This design was run with modified .lib files in place of the original ASAP7 PDK's. Gate delays, capacitances and power were changed (see the excerpt below), so these are not the results of the original ASAP7. The PDK's .lef, .gds and wire RC files are unchanged.

===== src/rtl/fir_stream_sched_if.sv =====
// Stream-side and core-side signal bundle for fir_stream_sched.
// slave = scheduler view, master = driver/testbench view.
interface fir_stream_sched_if #(
  parameter int InputWidth  = 16,
  parameter int OutputWidth = 38,
  parameter int CntWidth    = 16
);
  logic                   en;
  logic                   s_valid;
  logic                   s_ready;
  logic [InputWidth-1:0]  s_data;
  logic                   core_in_valid;
  logic [InputWidth-1:0]  core_in_data;
  logic                   core_out_valid;
  logic [OutputWidth-1:0] core_out_data;
  logic                   m_valid;
  logic                   m_ready;
  logic [OutputWidth-1:0] m_data;
  logic                   busy;
  logic                   err;
  logic                   clr_err;
  logic [CntWidth-1:0]    count;

  modport slave (
    input  en, s_valid, s_data, core_out_valid, core_out_data, m_ready, clr_err,
    output s_ready, core_in_valid, core_in_data, m_valid, m_data, busy, err, count
  );

  modport master (
    output en, s_valid, s_data, core_out_valid, core_out_data, m_ready, clr_err,
    input  s_ready, core_in_valid, core_in_data, m_valid, m_data, busy, err, count
  );
endinterface


===== src/rtl/fir_stream_sched.sv =====
// Valid/ready front end for a non-stallable sequential FIR core: input FIFO,
// one-in-flight issue control, held result register and response watchdog.
module fir_stream_sched #(
  parameter int InputWidth    = 16,
  parameter int OutputWidth   = 38,
  parameter int Depth         = 8,
  parameter int TimeoutCycles = 100,
  parameter int CntWidth      = 16
) (
  input  logic              clk,
  input  logic              rst,
  fir_stream_sched_if.slave bus
);
  localparam int AW = (Depth > 1) ? $clog2(Depth) : 1;
  localparam int TW = $clog2(TimeoutCycles + 1);

  typedef enum logic [1:0] {IDLE, ISSUE, WAIT} state_e;

  state_e                 state_q, state_d;
  logic [InputWidth-1:0]  mem_q [Depth];
  logic [AW-1:0]          wr_ptr_q, rd_ptr_q;
  logic [AW:0]            occ_q;
  logic [TW-1:0]          timer_q, timer_d;
  logic [InputWidth-1:0]  cin_data_q;
  logic                   mval_q, mval_d;
  logic [OutputWidth-1:0] mdata_q;
  logic                   err_q, err_d;
  logic [CntWidth-1:0]    cnt_q;

  logic full, empty, push, pop, out_free, capture, timeout, deliver;

  assign full     = (occ_q == (AW+1)'(Depth));
  assign empty    = (occ_q == '0);
  assign push     = bus.s_valid & ~full;
  assign out_free = ~mval_q | bus.m_ready;
  assign deliver  = mval_q & bus.m_ready;

  // Issue is gated on out_free so the core can never overwrite an unread result.
  always_comb begin
    state_d = state_q;
    timer_d = timer_q;
    pop     = 1'b0;
    capture = 1'b0;
    timeout = 1'b0;
    case (state_q)
      IDLE: begin
        if (bus.en && !empty && out_free) begin
          state_d = ISSUE;
          pop     = 1'b1;
        end
      end
      ISSUE: begin
        state_d = WAIT;
        timer_d = '0;
      end
      WAIT: begin
        timer_d = timer_q + 1'b1;
        if (bus.core_out_valid) begin
          capture = 1'b1;
          state_d = IDLE;
        end else if (timer_q == TW'(TimeoutCycles - 1)) begin
          timeout = 1'b1;
          state_d = IDLE;
        end
      end
      default: state_d = IDLE;
    endcase
  end

  assign mval_d = capture | (mval_q & ~bus.m_ready);
  assign err_d  = timeout | (err_q & ~bus.clr_err);

  always_ff @(posedge clk or negedge rst) begin
    if (!rst) begin
      state_q <= IDLE;
      timer_q <= '0;
    end else begin
      state_q <= state_d;
      timer_q <= timer_d;
    end
  end

  // Storage needs no reset; only the pointers/occupancy define contents.
  always_ff @(posedge clk) begin
    if (push) mem_q[wr_ptr_q] <= bus.s_data;
  end

  always_ff @(posedge clk or negedge rst) begin
    if (!rst) begin
      wr_ptr_q <= '0;
      rd_ptr_q <= '0;
      occ_q    <= '0;
    end else begin
      if (push) wr_ptr_q <= (wr_ptr_q == AW'(Depth - 1)) ? '0 : wr_ptr_q + 1'b1;
      if (pop)  rd_ptr_q <= (rd_ptr_q == AW'(Depth - 1)) ? '0 : rd_ptr_q + 1'b1;
      case ({push, pop})
        2'b10:   occ_q <= occ_q + 1'b1;
        2'b01:   occ_q <= occ_q - 1'b1;
        default: occ_q <= occ_q;
      endcase
    end
  end

  always_ff @(posedge clk or negedge rst) begin
    if (!rst) begin
      cin_data_q <= '0;
      mval_q     <= 1'b0;
      mdata_q    <= '0;
      err_q      <= 1'b0;
      cnt_q      <= '0;
    end else begin
      if (pop)     cin_data_q <= mem_q[rd_ptr_q];
      if (capture) mdata_q    <= bus.core_out_data;
      if (deliver) cnt_q      <= cnt_q + 1'b1;
      mval_q <= mval_d;
      err_q  <= err_d;
    end
  end

  assign bus.s_ready       = ~full;
  assign bus.core_in_valid = (state_q == ISSUE);
  assign bus.core_in_data  = cin_data_q;
  assign bus.m_valid       = mval_q;
  assign bus.m_data        = mdata_q;
  assign bus.busy          = (state_q != IDLE);
  assign bus.err           = err_q;
  assign bus.count         = cnt_q;
endmodule


===== src/flat_wrapper.sv =====
// flat-port wrapper written by rule: the top's interface ports become plain ports
module fir_stream_sched_flat 
#(
  parameter int InputWidth    = 16,
  parameter int OutputWidth   = 38,
  parameter int Depth         = 8,
  parameter int TimeoutCycles = 100,
  parameter int CntWidth      = 16
)
  (clk, rst, bus_en, bus_s_valid, bus_s_data, bus_core_out_valid, bus_core_out_data, bus_m_ready, bus_clr_err, bus_s_ready, bus_core_in_valid, bus_core_in_data, bus_m_valid, bus_m_data, bus_busy, bus_err, bus_count);
  fir_stream_sched_if #(.InputWidth(InputWidth), .OutputWidth(OutputWidth), .CntWidth(CntWidth)) bus_i ();
  input  logic clk;
  input  logic rst;
  input wire logic [$bits(bus_i.en)-1:0] bus_en;
  input wire logic [$bits(bus_i.s_valid)-1:0] bus_s_valid;
  input wire logic [$bits(bus_i.s_data)-1:0] bus_s_data;
  input wire logic [$bits(bus_i.core_out_valid)-1:0] bus_core_out_valid;
  input wire logic [$bits(bus_i.core_out_data)-1:0] bus_core_out_data;
  input wire logic [$bits(bus_i.m_ready)-1:0] bus_m_ready;
  input wire logic [$bits(bus_i.clr_err)-1:0] bus_clr_err;
  output wire logic [$bits(bus_i.s_ready)-1:0] bus_s_ready;
  output wire logic [$bits(bus_i.core_in_valid)-1:0] bus_core_in_valid;
  output wire logic [$bits(bus_i.core_in_data)-1:0] bus_core_in_data;
  output wire logic [$bits(bus_i.m_valid)-1:0] bus_m_valid;
  output wire logic [$bits(bus_i.m_data)-1:0] bus_m_data;
  output wire logic [$bits(bus_i.busy)-1:0] bus_busy;
  output wire logic [$bits(bus_i.err)-1:0] bus_err;
  output wire logic [$bits(bus_i.count)-1:0] bus_count;
  assign bus_i.en = bus_en;
  assign bus_i.s_valid = bus_s_valid;
  assign bus_i.s_data = bus_s_data;
  assign bus_i.core_out_valid = bus_core_out_valid;
  assign bus_i.core_out_data = bus_core_out_data;
  assign bus_i.m_ready = bus_m_ready;
  assign bus_i.clr_err = bus_clr_err;
  assign bus_s_ready = bus_i.s_ready;
  assign bus_core_in_valid = bus_i.core_in_valid;
  assign bus_core_in_data = bus_i.core_in_data;
  assign bus_m_valid = bus_i.m_valid;
  assign bus_m_data = bus_i.m_data;
  assign bus_busy = bus_i.busy;
  assign bus_err = bus_i.err;
  assign bus_count = bus_i.count;
  fir_stream_sched #(.InputWidth(InputWidth), .OutputWidth(OutputWidth), .Depth(Depth), .TimeoutCycles(TimeoutCycles), .CntWidth(CntWidth)) u_core (.clk(clk), .rst(rst), .bus(bus_i));
endmodule

===== config.mk =====
export PLATFORM = asap7
export DESIGN_NAME = fir_stream_sched_flat
export DESIGN_NICKNAME = d
export VERILOG_FILES = /design/src/rtl/fir_stream_sched_if.sv /design/src/rtl/fir_stream_sched.sv /design/src/flat_wrapper.sv
export SDC_FILE = /design/constraint.sdc
export NUM_CORES = 1
export LEC_CHECK = 0
export BUFFER_PORTS_ARGS = -buffer_cell BUFx2_ASAP7_75t_R
export CORE_UTILIZATION = 50
export CORNER = TC
export DETAILED_ROUTE_END_ITERATION = 12
export PLACE_DENSITY = 0.69
export SYNTH_ARGS = -nofsm -noshare
export SYNTH_HDL_FRONTEND = slang
export SYNTH_SLANG_ARGS = --single-unit
export TC_NLDM_LIB_FILES = /design/modified/asap7sc7p5t_AO_RVT_TT_nldm_211120.lib /design/modified/asap7sc7p5t_INVBUF_RVT_TT_nldm_220122.lib /design/modified/asap7sc7p5t_OA_RVT_TT_nldm_211120.lib /design/modified/asap7sc7p5t_SIMPLE_RVT_TT_nldm_211120.lib /design/modified/asap7sc7p5t_SEQ_RVT_TT_nldm_220123.lib

===== constraint.sdc =====
# times in ps, capacitances in fF
create_clock -name clk -period 586 [get_ports clk]
set_input_delay 87.9 -clock clk [delete_from_list [all_inputs] [get_ports clk]]
set_output_delay 87.9 -clock clk [all_outputs]
set_load 1 [all_outputs]

===== asap7_excerpts/config.mk =====
# From asap7/config.mk (excerpt)
# A value set with ?= is a default, which the design's own settings replace.
export DONT_USE_CELLS          = *x1p*_ASAP7* *xp*_ASAP7*
export DONT_USE_CELLS          += SDF* ICG*
export PLACE_DENSITY ?= 0.60
export MIN_ROUTING_LAYER       ?= M2
export MIN_CLK_ROUTING_LAYER   ?= M4
export MAX_ROUTING_LAYER       ?= M7

===== asap7_excerpts/tech.lef =====
# From asap7/lef/asap7_tech_1x_201209.lef (excerpt)
LAYER M1
  TYPE ROUTING ;
  DIRECTION VERTICAL ;
  PITCH 0.036 ;
  WIDTH 0.018 ;
END M1
LAYER M2
  TYPE ROUTING ;
  DIRECTION HORIZONTAL ;
  WIDTH 0.018 ;
  PITCH 0.045 0.036 ;
END M2
LAYER M3
  TYPE ROUTING ;
  DIRECTION VERTICAL ;
  PITCH 0.036 ;
  WIDTH 0.018 ;
END M3
LAYER M4
  TYPE ROUTING ;
  DIRECTION HORIZONTAL ;
  PITCH 0.048 ;
  WIDTH 0.024 ;
END M4
LAYER M5
  TYPE ROUTING ;
  DIRECTION VERTICAL ;
  PITCH 0.048 ;
  WIDTH 0.024 ;
END M5
LAYER M6
  TYPE ROUTING ;
  DIRECTION HORIZONTAL ;
  PITCH 0.064 ;
  WIDTH 0.032 ;
END M6
LAYER M7
  TYPE ROUTING ;
  DIRECTION VERTICAL ;
  PITCH 0.064 ;
  WIDTH 0.032 ;
  TYPE ROUTING ;
  DIRECTION VERTICAL ;
END M7
# From asap7/lef/asap7sc7p5t_28_R_1x_220121a.lef (excerpt)
SITE asap7sc7p5t
  CLASS CORE ;
  SIZE 0.054 BY 0.270 ;
END asap7sc7p5t

===== asap7_excerpts/setRC.tcl =====
# From asap7/setRC.tcl (excerpt)
# Resistance in kohm and capacitance in fF, per um of wire. Final timing uses extracted values instead.
set_layer_rc -layer M2 -resistance 4.62311E-02 -capacitance 1.84542E-01
set_layer_rc -layer M3 -resistance 3.63251E-02 -capacitance 1.53955E-01
set_layer_rc -layer M4 -resistance 2.03083E-02 -capacitance 1.89434E-01
set_layer_rc -layer M5 -resistance 1.93005E-02 -capacitance 1.71593E-01
set_layer_rc -layer M6 -resistance 1.18619E-02 -capacitance 1.76146E-01
set_layer_rc -layer M7 -resistance 1.25311E-02 -capacitance 1.47030E-01
set_wire_rc -signal -resistance 3.23151E-02 -capacitance 1.73323E-01
set_wire_rc -clock -resistance 5.13971E-02 -capacitance 1.44549E-01

===== asap7_excerpts/modified/cells.lib =====
/* modified .lib (not the original values) */
/* Excerpt of the modified library that the flow read. Cells: for some kinds of gate, the type with
   the most total area after synthesis (run 1). It also covers part of the worst setup path after
   layout (run 1). Some of that path's arcs have their delay table, with only the index points near
   the path's slews and loads. Further tables are examples, with their first few index points only.
   Units and nominal conditions, the same in each file, are given once. Everything else is left out.
   */
/* /design/modified/asap7sc7p5t_AO_RVT_TT_nldm_211120.lib (modified) */
library (asap7sc7p5t_AO_RVT_TT_nldm_211120) {
  delay_model : table_lookup;
  capacitive_load_unit (1,ff);
  leakage_power_unit : "1pW";
  time_unit : "1ps";
  voltage_unit : "1V";
  nom_voltage : 0.7;
  lu_table_template (delay_template_7x7_x1) {
    variable_1 : input_net_transition;
    variable_2 : total_output_net_capacitance;
  }
  power_lut_template (power_template_7x7_x1) {
    variable_1 : input_transition_time;
    variable_2 : total_output_net_capacitance;
  }
  cell (AO21x1_ASAP7_75t_R) {
    area : 0.08748;
    leakage_power () {
      value : 151.666;
    }
    pin (Y) {
      direction : output;
      function : "(A1 * A2) + (B)";
      timing () {
        related_pin : "A1";
        timing_sense : positive_unate;
        timing_type : combinational;
        cell_rise (delay_template_7x7_x1) {
          index_1 ("5, 10");
          index_2 ("0.72, 1.44");
          values ( \
            "15.6505, 18.7223", \
            "16.6904, 19.7607" \
          );
        }
      }
      internal_power () {
        related_pin : "B";
        when : "(!A1 * !A2)";
        rise_power (power_template_7x7_x1) {
          index_1 ("5, 10, 20");
          index_2 ("0.72, 1.44, 2.88");
          values ( \
            "0.148576, 0.154535, 0.159414", \
            "0.142461, 0.148083, 0.153142", \
            "0.136469, 0.141208, 0.147591" \
          );
        }
      }
    }
    pin (A1) {
      direction : input;
      capacitance : 0.617188;
    }
    pin (A2) {
      direction : input;
      capacitance : 0.632722;
    }
    pin (B) {
      direction : input;
      capacitance : 0.633518;
    }
  }
}
/* /design/modified/asap7sc7p5t_INVBUF_RVT_TT_nldm_220122.lib (modified) */
library (asap7sc7p5t_INVBUF_RVT_TT_nldm_211120) {
  lu_table_template (delay_template_7x7_x1) {
    variable_1 : input_net_transition;
    variable_2 : total_output_net_capacitance;
  }
  cell (BUFx2_ASAP7_75t_R) {
    area : 0.0729;
    leakage_power () {
      value : 160.983;
    }
    pin (Y) {
      direction : output;
      function : "A";
      timing () {
        related_pin : "A";
        timing_sense : positive_unate;
        timing_type : combinational;
        cell_fall (delay_template_7x7_x1) {
          index_1 ("20, 40, 80, 160");
          index_2 ("1.44, 2.88, 5.76");
          values ( \
            "29.5545, 33.2557, 39.6992", \
            "37.5364, 41.4428, 47.9951", \
            "48.5467, 52.7554, 59.645", \
            "63.7891, 68.454, 75.8426" \
          );
        }
      }
    }
    pin (A) {
      direction : input;
      capacitance : 0.635792;
    }
  }
  cell (INVx1_ASAP7_75t_R) {
    area : 0.04374;
    leakage_power () {
      value : 98.2249;
    }
    pin (Y) {
      direction : output;
      function : "!A";
      timing () {
        related_pin : "A";
        timing_sense : negative_unate;
        timing_type : combinational;
        cell_fall (delay_template_7x7_x1) {
          index_1 ("20, 40, 80");
          index_2 ("0.72, 1.44, 2.88, 5.76, 11.52, 23.04");
          values ( \
            "14.957, 19.794, 27.2345, 40.9916, 68.6705, 123.631", \
            "19.6381, 26.3774, 36.3831, 51.8725, 79.4094, 134.28", \
            "25.6891, 35.1025, 49.131, 69.7709, 100.694, 155.634" \
          );
        }
      }
    }
    pin (A) {
      direction : input;
      capacitance : 0.657124;
    }
  }
}
/* /design/modified/asap7sc7p5t_OA_RVT_TT_nldm_211120.lib (modified) */
library (asap7sc7p5t_OA_RVT_TT_nldm_211120) {
  lu_table_template (delay_template_7x7_x1) {
    variable_1 : input_net_transition;
    variable_2 : total_output_net_capacitance;
  }
  cell (OA211x2_ASAP7_75t_R) {
    area : 0.11664;
    leakage_power () {
      value : 217.071;
    }
    pin (Y) {
      direction : output;
      function : "(A1 * B * C) + (A2 * B * C)";
      timing () {
        related_pin : "A1";
        timing_sense : positive_unate;
        timing_type : combinational;
        cell_rise (delay_template_7x7_x1) {
          index_1 ("5, 10");
          index_2 ("1.44, 2.88, 5.76");
          values ( \
            "22.9233, 26.5714, 32.6623", \
            "24.1511, 27.8038, 33.8875" \
          );
        }
      }
    }
    pin (A1) {
      direction : input;
      capacitance : 0.722376;
    }
    pin (A2) {
      direction : input;
      capacitance : 0.765024;
    }
    pin (B) {
      direction : input;
      capacitance : 0.582842;
    }
    pin (C) {
      direction : input;
      capacitance : 0.598592;
    }
  }
}
/* /design/modified/asap7sc7p5t_SIMPLE_RVT_TT_nldm_211120.lib (modified) */
library (asap7sc7p5t_SIMPLE_RVT_TT_nldm_211120) {
  lu_table_template (delay_template_7x7_x1) {
    variable_1 : input_net_transition;
    variable_2 : total_output_net_capacitance;
  }
  power_lut_template (power_template_7x7_x1) {
    variable_1 : input_transition_time;
    variable_2 : total_output_net_capacitance;
  }
  cell (AND3x1_ASAP7_75t_R) {
    area : 0.08748;
    leakage_power () {
      value : 140.056;
    }
    pin (Y) {
      direction : output;
      function : "(A * B * C)";
      timing () {
        related_pin : "A";
        timing_sense : positive_unate;
        timing_type : combinational;
        cell_rise (delay_template_7x7_x1) {
          index_1 ("5, 10, 20");
          index_2 ("0.72, 1.44");
          values ( \
            "35.2642, 41.3538", \
            "37.3504, 43.5162", \
            "41.9648, 47.9534" \
          );
        }
      }
    }
    pin (A) {
      direction : input;
      capacitance : 0.595653;
    }
    pin (B) {
      direction : input;
      capacitance : 0.558545;
    }
    pin (C) {
      direction : input;
      capacitance : 0.557813;
    }
  }
  cell (FAx1_ASAP7_75t_R) {
    area : 0.20412;
    leakage_power () {
      value : 415.89;
    }
    pin (CON) {
      direction : output;
      function : "(!A * !B) + (!A * !CI) + (!B * !CI)";
      timing () {
        related_pin : "A";
        timing_sense : negative_unate;
        timing_type : combinational;
        cell_rise (delay_template_7x7_x1) {
          index_1 ("5, 10, 20");
          index_2 ("0.72, 1.44, 2.88");
          values ( \
            "30.3097, 39.2009, 56.8862", \
            "32.8344, 41.8105, 59.4741", \
            "37.352, 46.3169, 64.0508" \
          );
        }
      }
    }
    pin (SN) {
      direction : output;
      function : "(A * B * !CI) + (A * !B * CI) + (!A * B * CI) + (!A * !B * !CI)";
    }
    pin (A) {
      direction : input;
      capacitance : 2.74044;
    }
    pin (B) {
      direction : input;
      capacitance : 2.99506;
    }
    pin (CI) {
      direction : input;
      capacitance : 2.24169;
    }
  }
  cell (NAND2x1_ASAP7_75t_R) {
    area : 0.08748;
    leakage_power () {
      value : 124.08;
    }
    pin (Y) {
      direction : output;
      function : "(!A) + (!B)";
      timing () {
        related_pin : "A";
        timing_sense : negative_unate;
        timing_type : combinational;
        cell_rise (delay_template_7x7_x1) {
          index_1 ("40, 80, 160");
          index_2 ("1.44, 2.88, 5.76");
          values ( \
            "35.9548, 45.6462, 62.0847", \
            "49.4834, 62.412, 82.8526", \
            "68.377, 86.0078, 114.293" \
          );
        }
      }
    }
    pin (A) {
      direction : input;
      capacitance : 1.38626;
    }
    pin (B) {
      direction : input;
      capacitance : 1.38646;
    }
  }
  cell (NOR2x1_ASAP7_75t_R) {
    area : 0.08748;
    leakage_power () {
      value : 79.6009;
    }
    pin (Y) {
      direction : output;
      function : "(!A * !B)";
      timing () {
        related_pin : "A";
        timing_sense : negative_unate;
        timing_type : combinational;
        cell_rise (delay_template_7x7_x1) {
          index_1 ("5, 10, 20");
          index_2 ("0.72, 1.44, 2.88");
          values ( \
            "9.68598, 12.614, 18.3823", \
            "11.2552, 14.2064, 20.0046", \
            "13.7466, 17.0305, 22.8599" \
          );
        }
      }
      internal_power () {
        related_pin : "B";
        rise_power (power_template_7x7_x1) {
          index_1 ("5, 10, 20");
          index_2 ("0.72, 1.44");
          values ( \
            "0.250889, 0.255806", \
            "0.242935, 0.250501", \
            "0.237474, 0.241505" \
          );
        }
      }
    }
    pin (A) {
      direction : input;
      capacitance : 1.17159;
    }
    pin (B) {
      direction : input;
      capacitance : 1.1901;
    }
  }
  cell (OR4x1_ASAP7_75t_R) {
    area : 0.10206;
    leakage_power () {
      value : 117.252;
    }
    pin (Y) {
      direction : output;
      function : "(A) + (B) + (C) + (D)";
      timing () {
        related_pin : "A";
        timing_sense : positive_unate;
        timing_type : combinational;
        cell_rise (delay_template_7x7_x1) {
          index_1 ("5, 10, 20");
          index_2 ("0.72, 1.44, 2.88");
          values ( \
            "20.7846, 25.5058, 34.4732", \
            "23.3948, 28.0936, 37.0693", \
            "27.8837, 32.5853, 41.5728" \
          );
        }
      }
    }
    pin (A) {
      direction : input;
      capacitance : 0.661754;
    }
    pin (B) {
      direction : input;
      capacitance : 0.612559;
    }
    pin (C) {
      direction : input;
      capacitance : 0.608032;
    }
    pin (D) {
      direction : input;
      capacitance : 0.629628;
    }
  }
  cell (TIEHIx1_ASAP7_75t_R) {
    area : 0.04374;
    leakage_power () {
      value : 1.70106;
    }
    pin (H) {
      direction : output;
      function : "1";
    }
  }
  cell (XNOR2x2_ASAP7_75t_R) {
    area : 0.16038;
    leakage_power () {
      value : 373.728;
    }
    pin (Y) {
      direction : output;
      function : "(A * B) + (!A * !B)";
      timing () {
        related_pin : "A";
        timing_sense : positive_unate;
        timing_type : combinational;
        when : "B";
        cell_rise (delay_template_7x7_x1) {
          index_1 ("5, 10");
          index_2 ("1.44, 2.88");
          values ( \
            "27.9301, 32.6437", \
            "29.4028, 34.1157" \
          );
        }
      }
    }
    pin (A) {
      direction : input;
      capacitance : 0.943475;
    }
    pin (B) {
      direction : input;
      capacitance : 0.912138;
    }
  }
}
/* /design/modified/asap7sc7p5t_SEQ_RVT_TT_nldm_220123.lib (modified) */
library (asap7sc7p5t_SEQ_RVT_TT_nldm_220123) {
  lu_table_template (delay_template_7x7) {
    variable_1 : input_net_transition;
    variable_2 : total_output_net_capacitance;
  }
  power_lut_template (passive_power_template_7x1) {
    variable_1 : input_transition_time;
  }
  cell (DFFASRHQNx1_ASAP7_75t_R) {
    area : 0.37908;
    pin (QN) {
      direction : output;
      function : "IQN";
      timing () {
        related_pin : "CLK";
        timing_sense : non_unate;
        timing_type : rising_edge;
        cell_rise (delay_template_7x7) {
          index_1 ("20, 40, 80");
          index_2 ("5.76, 11.52");
          values ( \
            "71.5674, 92.2216", \
            "76.3088, 96.9425", \
            "83.0259, 103.674" \
          );
        }
      }
    }
    pin (CLK) {
      direction : input;
      capacitance : 0.648059;
    }
    pin (D) {
      direction : input;
      capacitance : 0.786351;
    }
    pin (RESETN) {
      direction : input;
      capacitance : 1.03571;
    }
    pin (SETN) {
      direction : input;
      capacitance : 1.51123;
    }
    ff (IQN,IQNN) {
      clear : "!SETN";
      clocked_on : "CLK";
      next_state : "!D";
      preset : "!RESETN";
    }
  }
  cell (DFFHQNx1_ASAP7_75t_R) {
    area : 0.2916;
    leakage_power () {
      value : 447.987;
    }
    pin (QN) {
      direction : output;
      function : "IQN";
    }
    pin (CLK) {
      direction : input;
      capacitance : 0.66463;
      internal_power () {
        when : "(!D * !QN)";
        fall_power (passive_power_template_7x1) {
          index_1 ("5, 10, 20");
          values ( \
            "0.877971, 0.87272, 0.863694" \
          );
        }
      }
    }
    pin (D) {
      direction : input;
      capacitance : 0.782351;
    }
    ff (IQN,IQNN) {
      clocked_on : "CLK";
      next_state : "!D";
    }
  }
}

The following results are with the modified .lib, not the original.
== Word level (Yosys, flattened, before mapping) ==
Memories as Yosys holds them, arrays and structs flattened. A register that Yosys moved wholly into a read port is not among the register bits.
Cells that the tools add are included.

* Register bits: 75
* RAM bits: 128
* Input port bits: 61
* Output and inout bits: 75
* Logic and storage cells: 64
* Memories: 1

{| class="wikitable"
|+ Memory list
! memory !! words !! width !! read ports !! clocked after memory_dff !! write ports !! RTL line !! text
|-
| u_core.mem_q || 8 || 16 || 1 || 1 || 1 || fir_stream_sched.sv:20 || <nowiki>logic [InputWidth-1:0] mem_q [Depth];</nowiki>
|}

* Add/sub/neg operators: 6
* Equality and inequality tests: 10
* Multiplexer cells: 17
* Bitwise operators: 11
* Reduce and logical (&&, ||, !) cells: 10

{| class="wikitable"
|+ Operator list
! operator !! count
|-
| 16-bit by 1-bit adder with 16-bit output (second input constant) || 1
|-
| 7-bit one-hot mux with 2 select lines || 1
|-
| 1-bit 2-to-1 mux || 9
|-
| 4-bit one-hot mux with 2 select lines || 1
|-
| 7-bit by 1-bit adder with 7-bit output (second input constant) || 1
|-
| 7-bit == test (second input constant) || 1
|-
| 3-bit by 1-bit adder with 3-bit output (second input constant) || 2
|-
| 3-bit == test (second input constant) || 2
|-
| 2-bit 2-to-1 mux || 3
|-
| 3-bit 2-to-1 mux || 2
|-
| 2-bit one-hot mux with 3 select lines || 1
|-
| 2-bit nonzero test || 3
|-
| 4-bit by 1-bit adder with 4-bit output (second input constant) || 1
|-
| 1-bit AND || 4
|-
| 2-bit by 1-bit == test with 1-bit output (second input constant) || 2
|-
| 2-bit == test (second input constant) || 2
|-
| 4-bit == test (second input constant) || 1
|-
| 4-bit logical NOT || 1
|-
| 1-bit inverter || 4
|-
| 4-bit by 1-bit subtractor with 4-bit output (second input constant) || 1
|-
| 3-bit by 2-bit != test with 1-bit output (second input constant) || 1
|-
| 1-bit OR || 3
|-
| 1-bit logical AND || 2
|-
| 1-bit logical NOT || 2
|-
| 3 further kinds || 3
|}

== Logic depth before layout (Yosys ltp) ==
Gate-level depths: netlist (run 1).

* Word-level depth: 8
* Mapped depth: 11
* Gate-level depth less buffers: 9

== Worst setup path after synthesis (run 1) ==
No wires, ideal clock.

* Kind: reg2reg
* Start: register u_core.state_q[0]
* End: register u_core.occ_q[2]
* Library setup time: 7.2 ps
* Arrival time: 470.7 ps
* Data required time: 578.8 ps
* Path slack: 108.0 ps
* Stages on the path, launching flop included: 12
* Buffers on the path: 2
* Clock period less this slack: 478.0 ps
* Cell sequence: DFFASRHQNx1 BUFx2 OA211x2 NAND2x1 AO21x1 INVx1 BUFx2 AND2x2 FAx1 AND3x1 AO21x1 XNOR2x2

* Cells in the longest elaborated chain, start to end: 4
* Elaborated cells between the ends (all ways): 6
* Classes of those cells: 2 x eq/ne; 2 x mux; 2 x reduce/logical

{| class="wikitable"
|+ Ends and longest elaborated chain
! item !! RTL line !! text
|-
| start, declared || fir_stream_sched.sv:19 || <nowiki>state_e state_q, state_d;</nowiki>
|-
| start signal, assigned || fir_stream_sched.sv:78 || <nowiki>state_q <= state_d;</nowiki>
|-
| 2-bit logical NOT (*) || fir_stream_sched.sv:45 || <nowiki>case (state_q)</nowiki>
|-
| 1-bit 2-to-1 mux (*) || fir_stream_sched.sv:45 ||
|-
| 2-bit by 1-bit == test with 1-bit output or 2-bit == test (tied branches) || fir_stream_sched.sv:96 || <nowiki>case ({push, pop})</nowiki>
|-
| 4-bit one-hot mux with 2 select lines or 2-bit nonzero test (tied branches) || -- ||
|-
| end signal, assigned || fir_stream_sched.sv:97 || <nowiki>2'b10: occ_q <= occ_q + 1'b1;</nowiki>
|-
| end signal, assigned || fir_stream_sched.sv:98 || <nowiki>2'b01: occ_q <= occ_q - 1'b1;</nowiki>
|-
| end signal, assigned || fir_stream_sched.sv:99 || <nowiki>default: occ_q <= occ_q;</nowiki>
|-
| end, declared || fir_stream_sched.sv:22 || <nowiki>logic [AW:0] occ_q;</nowiki>
|}

Mark *: on every way between the ends. The rest lies on a longest branch, timed or not.
A chain may end at the register's enable or synchronous reset.

== Worst setup path after layout (run 1) ==
* Start: register u_core.state_q[0]
* End: output port bus_core_in_valid

* Cells in the longest elaborated chain, start to end: 1

{| class="wikitable"
|+ Ends and longest elaborated chain
! item !! RTL line !! text
|-
| 2-bit by 1-bit == test with 1-bit output || fir_stream_sched.sv:121 || <nowiki>assign bus.core_in_valid = (state_q == ISSUE);</nowiki>
|-
| end, declared || flat_wrapper.sv:22 || <nowiki>output wire logic [$bits(bus_i.core_in_valid)-1:0] bus_core_in_valid;</nowiki>
|}

No other way between the ends.

== Use of the excerpt's cells after synthesis (run 1) ==
{| class="wikitable"
|+ Instances and area
! cell !! count !! area (sq um)
|-
| DFFHQNx1 || 128 || 37.325
|-
| DFFASRHQNx1 || 91 || 34.496
|-
| NOR2x1 || 176 || 15.396
|-
| AO21x1 || 174 || 15.222
|-
| OA211x2 || 67 || 7.815
|-
| NAND2x1 || 88 || 7.698
|-
| INVx1 || 158 || 6.911
|-
| BUFx2 || 66 || 4.811
|-
| XNOR2x2 || 19 || 3.047
|-
| OR4x1 || 19 || 1.939
|-
| AND3x1 || 12 || 1.050
|-
| FAx1 || 1 || 0.204
|-
| TIEHIx1 || 1 || 0.044
|-
| other types (15) || 68 || 7.188
|-
| all cells || 1,068 || 143.146
|}

== Worst setup path after layout (run 1), arc by arc ==
Loads are pin plus wire capacitance. Wire resistance can move a delay away from a plain table lookup.

* Kind: reg2out
* Clock arrival at the launching flip-flop: 130.0 ps

{| class="wikitable"
|+ Arcs
! cell !! timing arc !! edge in and out !! wire delay to the input (ps) !! input transition (ps) !! fanout !! load (fF) !! arc delay (ps) !! output arrival (ps)
|-
| DFFASRHQNx1 || CLK -> QN || rise -> rise || 0.0 || 22.7 || 10 || 8.75 || 82.5 || 212.5
|-
| INVx1 || A -> Y || rise -> fall || 1.2 || 78.1 || 9 || 10.20 || 92.3 || 305.9
|-
| NAND2x1 || A -> Y || fall -> rise || 0.5 || 126.4 || 3 || 2.06 || 67.2 || 373.6
|-
| INVx1 || A -> Y || rise -> fall || 0.1 || 70.8 || 3 || 2.56 || 43.1 || 416.8
|-
| BUFx2 || A -> Y || fall -> fall || 0.2 || 50.0 || 1 || 1.38 || 40.1 || 457.1
|}

* Arrival time: 457.3 ps
* Data required time: 498.1 ps
* Path slack: 40.8 ps

The following results are with the modified .lib, not the original.
==> impl_metrics.json, run 1 <==
{
  "wl_m2_um": 1160,
  "status": "complete, no violations",
  "yosys_warnings": 1,
  "finalSetupViolations": 0,
  "grt_overflow": 0,
  "nNetsFinal": 1429,
  "startpoint_type": "flop",
  "wl_m3_um": 1200,
  "register_area_um2": 71.8,
  "cts_resized": 0,
  "die_w_um": 18.9,
  "final.min_clock_period_ps": 545,
  "core_um2": 282,
  "drtAntennaViolNets": 0,
  "clock_path_buffers": 3,
  "hold_viol": 0,
  "layout_commonest_cell": "BUFx2",
  "final_cell_mix": "BUFx2, NOR2x1, AO21x1, INVx1, DFFHQNx1",
  "grt_max_degree": 78,
  "diodes": 0,
  "synthToLayoutAreaGrowth_pct": 19.0,
  "grt_pass1_vias": 8563,
  "drc": 0,
  "via_count": 9708,
  "worstSetupEndpointType": "output pin",
  "dr_wl_m4_um": 246,
  "synth_area_per_cell_um2": 0.134,
  "cts_tree": "done",
  "routed_via_density": 6.42,
  "drt_iter0_drc": 208,
  "clock_sinks": 219,
  "synth_cells": 1068,
  "cts.htree.levels": 1,
  "arrival_ps": 457,
  "worstSkewPairLatency_ps": 132,
  "die_area_um2": 358,
  "cap_violations": 0,
  "crit_fanout": 10,
  "num_rows": 62,
  "fmax_mhz": 1830,
  "crit_required_ps": 498,
  "drt_pre_antenna_iters": 4,
  "tns_ps": 0,
  "p_per_area_nw_per_um2": 17900,
  "post_dp_cell_area_um2": 157,
  "postLayoutCellArea_um2": 170,
  "yosysSeqAreaShare": 0.502,
  "netlist_area_um2": 143,
  "yosysUniqueCellTypes": 28,
  "drv_slew": 0,
  "finClkSkew_ps": 11.8,
  "fin_ws_ps": 40.8,
  "multi_input_area_um2": 59.6,
  "top_layer_used": "M5",
  "clk_pin_slew_ps": 23,
  "leakage_nw": 186,
  "wl_um": 2680,
  "dp_slack_ps": 137,
  "grt_first_pass_wirelength_um": 4250,
  "ir_drop_uv": 5790,
  "drive_gt1_frac": 0.298,
  "fillerInstances": 1478,
  "synth-main-ff-cell": "DFFHQNx1",
  "io_pins": 136,
  "criticalPathCategory": "flop to output pin",
  "die_y_um": 18.9,
  "start_util": 0.508,
  "tightest_slew_ps": 199,
  "grt_usage": 0.0893,
  "hold_class": "primary input to flop",
  "dp_hpwl_um": 1690,
  "cts_buffers": 27,
  "avgRoutedWirePerCell_um": 1.77,
  "ys_ff_latch": 219,
  "async_flop_share": 0.416,
  "post-route-util": 0.604,
  "port_buffers": 135,
  "root_buffer": "BUFx4",
  "slew_headroom": 0.377,
  "period_share": 0.930,
  "rsz0062_at_grt": "false",
  "gp_congestion": 0.537
}
## layer usage
| metal | global-route usage | vias up |
|---|---|---|
| M7 | 0 | - |
| M6 | 0 | 0 |
| M5 | 0.0206 | 0 |
| M4 | 0.0198 | 87 |
| M3 | 0.164 | 471 |
| M2 | 0.237 | 5216 |
| M1 | - | 3934 |
## cell usage after synthesis, drive strengths merged, types with 11 or more instances
cell / n / area [um^2]
INV: 158 / 6.91
XNOR2: 20 / 3.22
OR4: 19 / 1.94
AO21: 174 / 15.2
BUF: 66 / 4.81
NAND2: 88 / 7.70
OR3: 11 / 0.977
OA211: 67 / 7.81
DFFASRHQN: 91 / 34.5
NOR2: 176 / 15.4
DFFHQN: 128 / 37.3
AND3: 12 / 1.05
OA21: 23 / 2.35
## power by group
part / internal [mW] / switching [mW] / total [mW]
logic: 0.708 / 0.510 / 1.22
clock network: 0.231 / 0.191 / 0.421
registers: 1.21 / 0.203 / 1.41
## through the flow
step / instances / total power, mW / hold WS (ps)
after floorplan: 1158 / 2.47 / 50.0
after detailed placement: 1365 / 2.64 / 51.7
final: 1511 / 3.05 / 8.29
after CTS: 1507 / 3.06 / 0.334
after global routing: 1511 / 3.14 / 3.16
after global placement: 1365 / 2.64 / 51.4
## worst max-delay path, cell delays in order, from the launching register on
cell	delay (ps)
DFFASRHQNx1	82
INVx1	92
NAND2x1	67
INVx1	43
BUFx2	40
## cell type report
type                            instances  area share
Inverter                              158      0.0409
Timing Repair Buffer                  246       0.108
Tie cell                               91      0.0234
Clock buffer                           38      0.0322
Clock inverter                         11     0.00317
Tap cell                              124      0.0212
Sequential cell                       219       0.422
Multi-Input combinational cell        624       0.350
## what timing repair did
action	in CTS	in global routing
setup buffers	0	0
hold buffers	93	4
endpoints found under the hold margin	201	4
## cell families after synthesis
family	after synthesis	share of synthesized area
and+or+nand+nor	328	0.205
other	1	0.000306
DFF	219	0.502
xor gates and xnor gates	21	0.0236
buffers and inverters	224	0.0819
adders and majority gates	1	0.00143
AOI/OAI and AO/OA	274	0.186
## state kept, by name, indices dropped and copies added, names as in the netlist
name,flops
u_core.bus.m_valid,1
u_core.rd_ptr_q,3
u_core.mem_q,128
u_core.state_q,2
u_core.occ_q,4
u_core.timer_q,7
u_core.wr_ptr_q,3
u_core.bus.count,16
u_core.bus.m_data,38
u_core.bus.core_in_data,16
u_core.bus.err,1
## path summary, 6_finish.rpt
| kind | from | end | slack (ps) | cells past startpoint |
|---|---|---|---|---|
| worst max-delay path | u_core.state_q[0] | bus_core_in_valid | 41 | 4 |
| worst min-delay path | bus_core_out_valid | u_core.bus.err | 8 | 3 |
| worst max register to register | u_core.state_q[0] | u_core.occ_q[2] | 143 | 9 |
| worst min register to register | u_core.bus.err | u_core.bus.err | 52 | 1 |
| max in group asynchronous | rst | u_core.bus.core_in_data[14] | 441 | 3 |
| min in group asynchronous | rst | u_core.bus.count[8] | 11 | 2 |
Note: power is estimated with default switching activity, not from simulation.
==> run 2: changes to the inputs <==
==> constraint.sdc (replaced) <==
# times in ps, capacitances in fF
create_clock -name clk -period 570 [get_ports clk]
set_input_delay 85.5 -clock clk [delete_from_list [all_inputs] [get_ports clk]]
set_output_delay 85.5 -clock clk [all_outputs]
set_load 1 [all_outputs]
The following results are with the modified .lib, not the original.
==> run 2 against run 1 <==
Effect of this change: power rose by 2.7%; die area stayed put; global-route usage up 0.090 points; routed wire length grew 2.6%; combinational power increased by 3%; cell count fell by 0.26%; critical path depth did not move; non-clock buffer count is 1 higher; design area about the same; largest power group unchanged.
==> impl_metrics.json, run 2 (synthesis gave the netlist of run 1 again) <==
{
  "drt_pre_antenna_iters": 3,
  "io_pins": 136,
  "cts_resized": 0,
  "ir_drop_uv": 5930,
  "cap_violations": 0,
  "hold_viol": 0,
  "layout_commonest_cell": "BUFx2",
  "dp_cells": 1366,
  "diodes": 0,
  "drive_gt1_frac": 0.299,
  "status": "complete, no violations",
  "dr_wl_m4_um": 260,
  "synthToLayoutAreaGrowth_pct": 18.9,
  "r2r_end": "u_core.occ_q[2]",
  "criticalPathCategory": "flop to output pin",
  "clk_pin_slew_ps": 23,
  "core_um2": 282,
  "dp_hpwl_um": 1730,
  "arrival_ps": 458,
  "wl_m2_um": 1150,
  "nNetsFinal": 1430,
  "drtAntennaViolNets": 0,
  "leakage_nw": 186,
  "rsz0062_at_grt": "false",
  "hold_class": "primary input to asynchronous set/reset pin",
  "p_per_area_nw_per_um2": 18400,
  "crit_fanout": 10,
  "cp_top_family": "buffers and inverters",
  "worstSkewPairLatency_ps": 130,
  "die_y_um": 18.9,
  "tightest_slew_ps": 244,
  "die_area_um2": 358,
  "cts.htree.levels": 1,
  "fillerInstances": 1478,
  "drv_slew": 0,
  "via_count": 9816,
  "cts_tree": "done",
  "period_share": 0.953,
  "instances_no_fill": 1507,
  "grt_first_pass_wirelength_um": 4300,
  "start_util": 0.508,
  "wl_um": 2750,
  "grt_usage": 0.0902,
  "gp_congestion": 0.544,
  "tns_ps": 0,
  "num_rows": 62,
  "worstSetupEndpointType": "output pin",
  "fmax_mhz": 1840,
  "startpoint_type": "flop",
  "slew_headroom": 0.239,
  "wl_m3_um": 1250,
  "finalSetupViolations": 0,
  "finClkSkew_ps": 9.99,
  "crit_top_cell": "INVx1",
  "grt_pass1_vias": 8610,
  "root_buffer": "BUFx4",
  "final.min_clock_period_ps": 543,
  "routed_via_density": 6.51,
  "grt_overflow": 0,
  "largest_reg_flops": 128,
  "largest-register": "u_core.mem_q",
  "drt_iter0_drc": 286,
  "final_cell_mix": "BUFx2, NOR2x1, AO21x1, INVx1, DFFHQNx1",
  "crit_buf_inv": 3,
  "clock_path_buffers": 3,
  "cpMaxStageDelayCell": "INVx1",
  "multi_input_area_um2": 59.6,
  "die_w_um": 18.9,
  "register_area_um2": 71.8,
  "cts_buffers": 27,
  "r2r_start": "u_core.state_q[0]",
  "r2r_cells": 9,
  "avgRoutedWirePerCell_um": 1.83,
  "crit_required_ps": 485,
  "clock_sinks": 219,
  "cp_cell_sequence": "INVx1, NAND2x1, INVx1, BUFx2",
  "grt_max_degree": 78,
  "slowest_delay_ps": 91,
  "port_buffers": 135,
  "r2r_slack_ps": 125,
  "drc": 0
}
==> run 2: repair_timing <==
| item | CTS | global route |
|---|---|---|
| hold buffers | 84 | 13 |
| hold endpoints to repair | 168 | 13 |
| setup buffers | 0 | 0 |
==> run 2: cell type report <==
class | count | share of cell area
Tap cell | 124 | 0.0212
Clock buffer | 31 | 0.0291
Multi-Input combinational cell | 624 | 0.350
Timing Repair Buffer | 247 | 0.109
Sequential cell | 219 | 0.422
Tie cell | 91 | 0.0234
Inverter | 158 | 0.0409
Clock inverter | 13 | 0.00445
==> run 2: worst max-delay path by stage <==
stage | from | end | slack (ps) | depth (start not counted)
after floorplan | u_core.state_q[0] | u_core.occ_q[2] | 92 | 11
after global placement | bus_m_ready | u_core.bus.count[12] | 128 | 6
after detailed placement | bus_m_ready | u_core.occ_q[2] | 124 | 10
after CTS | u_core.state_q[0] | bus_core_in_valid | 25 | 4
after global routing | u_core.state_q[0] | bus_core_in_valid | 7 | 4
final | u_core.state_q[0] | bus_core_in_valid | 27 | 4
==> run 2: through the flow <==
stage          area [um^2]  setup slack (ps)  utilization  hold slack (ps)  power (mW)
2_1_floorplan          147              92.0            -             50.0        2.54
3_3_place_gp           157               128        0.558             51.5        2.71
3_5_place_dp           157               124        0.558             53.3        2.72
4_1_cts                169              24.7        0.600            0.365        3.14
5_1_grt                170              7.09        0.603             4.14        3.22
6_report               170              26.5        0.603             4.32        3.14
==> run 2: per-layer routing <==
layer | up-vias | part of all wire | track usage
M1 | 3932 | - | -
M2 | 5259 | 0.42 | 0.229
M3 | 546 | 0.46 | 0.173
M4 | 79 | 0.095 | 0.0229
M5 | 0 | 0.031 | 0.0186
M6 | 0 | 0 | 0
M7 | - | 0 | 0
==> run 2: report_power, final <==
group	switching [mW]	internal [mW]	leakage, nW
clock network	0.199	0.223	9.10
logic	0.529	0.730	89.5
registers	0.210	1.25	87.7
total	0.938	2.20	186
==> run 3: changes to the inputs <==
==> constraint.sdc (replaced) <==
# times in ps, capacitances in fF
create_clock -name clk -period 510 [get_ports clk]
set_input_delay 76.5 -clock clk [delete_from_list [all_inputs] [get_ports clk]]
set_output_delay 76.5 -clock clk [all_outputs]
set_load 1 [all_outputs]
The following results are with the modified .lib, not the original.
==> run 3 against run 2 <==
Effect of this change: register-to-register slack got worse by 49 ps; clock-buffer cell count fell by 3; setup slack better by 7.9 ps; sequential share of layout area about the same; critical path depth is 1 higher; design area barely moved; utilization about the same; die area unchanged; first-iteration DRC count is 1.4% higher; clock skew grew 1.1 ps; sequential power rose by 11%; sequential cell count stayed put; critical endpoint unchanged; largest power group unchanged.
==> impl_metrics.json, run 3 (synthesis gave the netlist of run 1 again) <==
{
  "status": "complete, no violations",
  "grt_overflow": 0,
  "swShare": 0.299,
  "final_cell_mix": "BUFx2, NOR2x1, AO21x1, INVx1, DFFHQNx1",
  "clock_power_share": 0.128,
  "nNetsFinal": 1435,
  "drt_iter0_drc": 290,
  "cts_tree": "done",
  "hold_viol": 0,
  "io_pins": 136,
  "p_switching_mw": 1.04,
  "start_util": 0.508,
  "p_int_mw": 2.44,
  "tightest_slew_ps": 202,
  "drive_gt1_frac": 0.298,
  "worstHoldStart": "bus_s_data[4]",
  "drc": 0,
  "tns_ps": 0,
  "grt_usage": 0.0908,
  "startpoint_type": "flop",
  "r2r_start": "u_core.bus.count[3]",
  "port_buffers": 135,
  "wl_um": 2720,
  "grt_pass1_vias": 8694,
  "root_buffer": "BUFx4",
  "clk_pin_slew_ps": 24,
  "timing.critical_path.from": "u_core.state_q[0]",
  "criticalPathCategory": "flop to output pin",
  "slew_headroom": 0.369,
  "grt_first_pass_wirelength_um": 4340,
  "core_um2": 282,
  "finalSetupViolations": 0,
  "final.min_clock_period_ps": 476,
  "hold_class": "primary input to flop",
  "cts_setup_buffers": 0,
  "worstSetupEndpointType": "output pin",
  "die_y_um": 18.9,
  "p_per_area_nw_per_um2": 20500,
  "layout_commonest_cell": "BUFx2",
  "drtAntennaViolNets": 0,
  "grt_max_degree": 78,
  "num_rows": 62,
  "dp_hpwl_um": 1730,
  "gp_congestion": 0.542,
  "ir_drop_uv": 6450,
  "die_w_um": 18.9,
  "drt_pre_antenna_iters": 4,
  "comb_power_share": 0.406,
  "seqPwrFrac": 0.465,
  "avgRoutedWirePerCell_um": 1.80,
  "power.total_mw": 3.48,
  "largest-register": "u_core.mem_q",
  "drv_slew": 0,
  "period_share": 0.932,
  "clock_sinks": 219,
  "largest_reg_flops": 128,
  "post-route-util": 0.604,
  "clock_path_buffers": 3,
  "finClkSkew_ps": 11.1,
  "fmax_mhz": 2100,
  "crit_fanout": 9,
  "arrival_ps": 399,
  "worstSkewPairLatency_ps": 131,
  "crit_required_ps": 434,
  "via_count": 9706,
  "routed_via_density": 6.42,
  "cap_violations": 0,
  "diodes": 0,
  "rsz0062_at_grt": "false",
  "cts.htree.levels": 1,
  "die_area_um2": 358,
  "instances_no_fill": 1512,
  "leakage_nw": 186,
  "cts_buffers": 26,
  "synthToLayoutAreaGrowth_pct": 18.9,
  "dp_cells": 1370
}
run 3: changes by cell type in the layout (fill, tap and decap cells not counted):
cell | before | now
BUFx4f | 2 | 0
INVx5 | 1 | 0
INVx3 | 1 | 0
BUFx2 | 232 | 234
INVx1 | 160 | 164
BUFx3 | 10 | 15
BUFx6f | 6 | 4
run 3: final cells by class:
cell class / count / area [um^2]
fill: 1469 / 112
sequential: 219 / 71.8
multi-input combinational: 624 / 59.6
timing repair buffer: 253 / 19.0
inverter: 158 / 6.98
clock buffer: 28 / 4.58
tie: 91 / 3.98
tap: 124 / 3.62
clock inverter: 15 / 0.744
run 3: critical path, stage by stage (launching register included):
cell	delay [ps]
DFFASRHQNx1	53
BUFx3	39
INVx2	46
NAND2x1	50
INVx1	39
BUFx2	39
run 3: layer usage:
layer,routed length [um],vias to the layer above,GRT usage,part of all wire
M1,-,3941,-,-
M7,0,-,0,0
M6,0,0,0,0
M4,236,78,0.0205,0.087
M3,1240,499,0.173,0.45
M2,1170,5188,0.235,0.43
M5,80,0,0.0181,0.029
run 3: path summary, 6_finish.rpt:
| check | endpoint | slack [ps] | cells past startpoint |
|---|---|---|---|
| worst max-delay path | bus_core_in_valid | 34 | 5 |
| worst min-delay path | u_core.mem_q[3][4] | 8 | 3 |
| worst max register to register | u_core.bus.count[12] | 76 | 5 |
| worst min register to register | u_core.timer_q[5] | 65 | 1 |
| max in group asynchronous | u_core.wr_ptr_q[0] | 342 | 4 |
| min in group asynchronous | u_core.bus.count[9] | 21 | 3 |
run 3: per-stage QoR:
stage / instance area, um^2 / worst slack, ps / hold WS [ps]
6_report: 170 / 34.4 / 7.59
5_1_grt: 170 / 12.6 / 0.344
4_1_cts: 170 / 33.3 / 0.596
3_5_place_dp: 158 / 71.4 / 52.2
3_3_place_gp: 158 / 75.0 / 51.6
2_1_floorplan: 147 / 32.0 / 50.0
run 3: timing repair:
item | in CTS | in global routing
hold buffers | 98 | 1
endpoints found under the hold margin | 204 | 14
gates resized for setup | 1 | 0
setup endpoints to repair | 1 | 0
run 3: power by group through the flow:
stage	clock [mW]	combinational [mW]	sequential, mW
4_1_cts	0.453	1.42	1.62
3_3_place_gp	0	1.39	1.65
3_5_place_dp	0	1.39	1.65
5_1_grt	0.471	1.48	1.64
2_1_floorplan	0	1.21	1.63
6_report	0.448	1.42	1.62
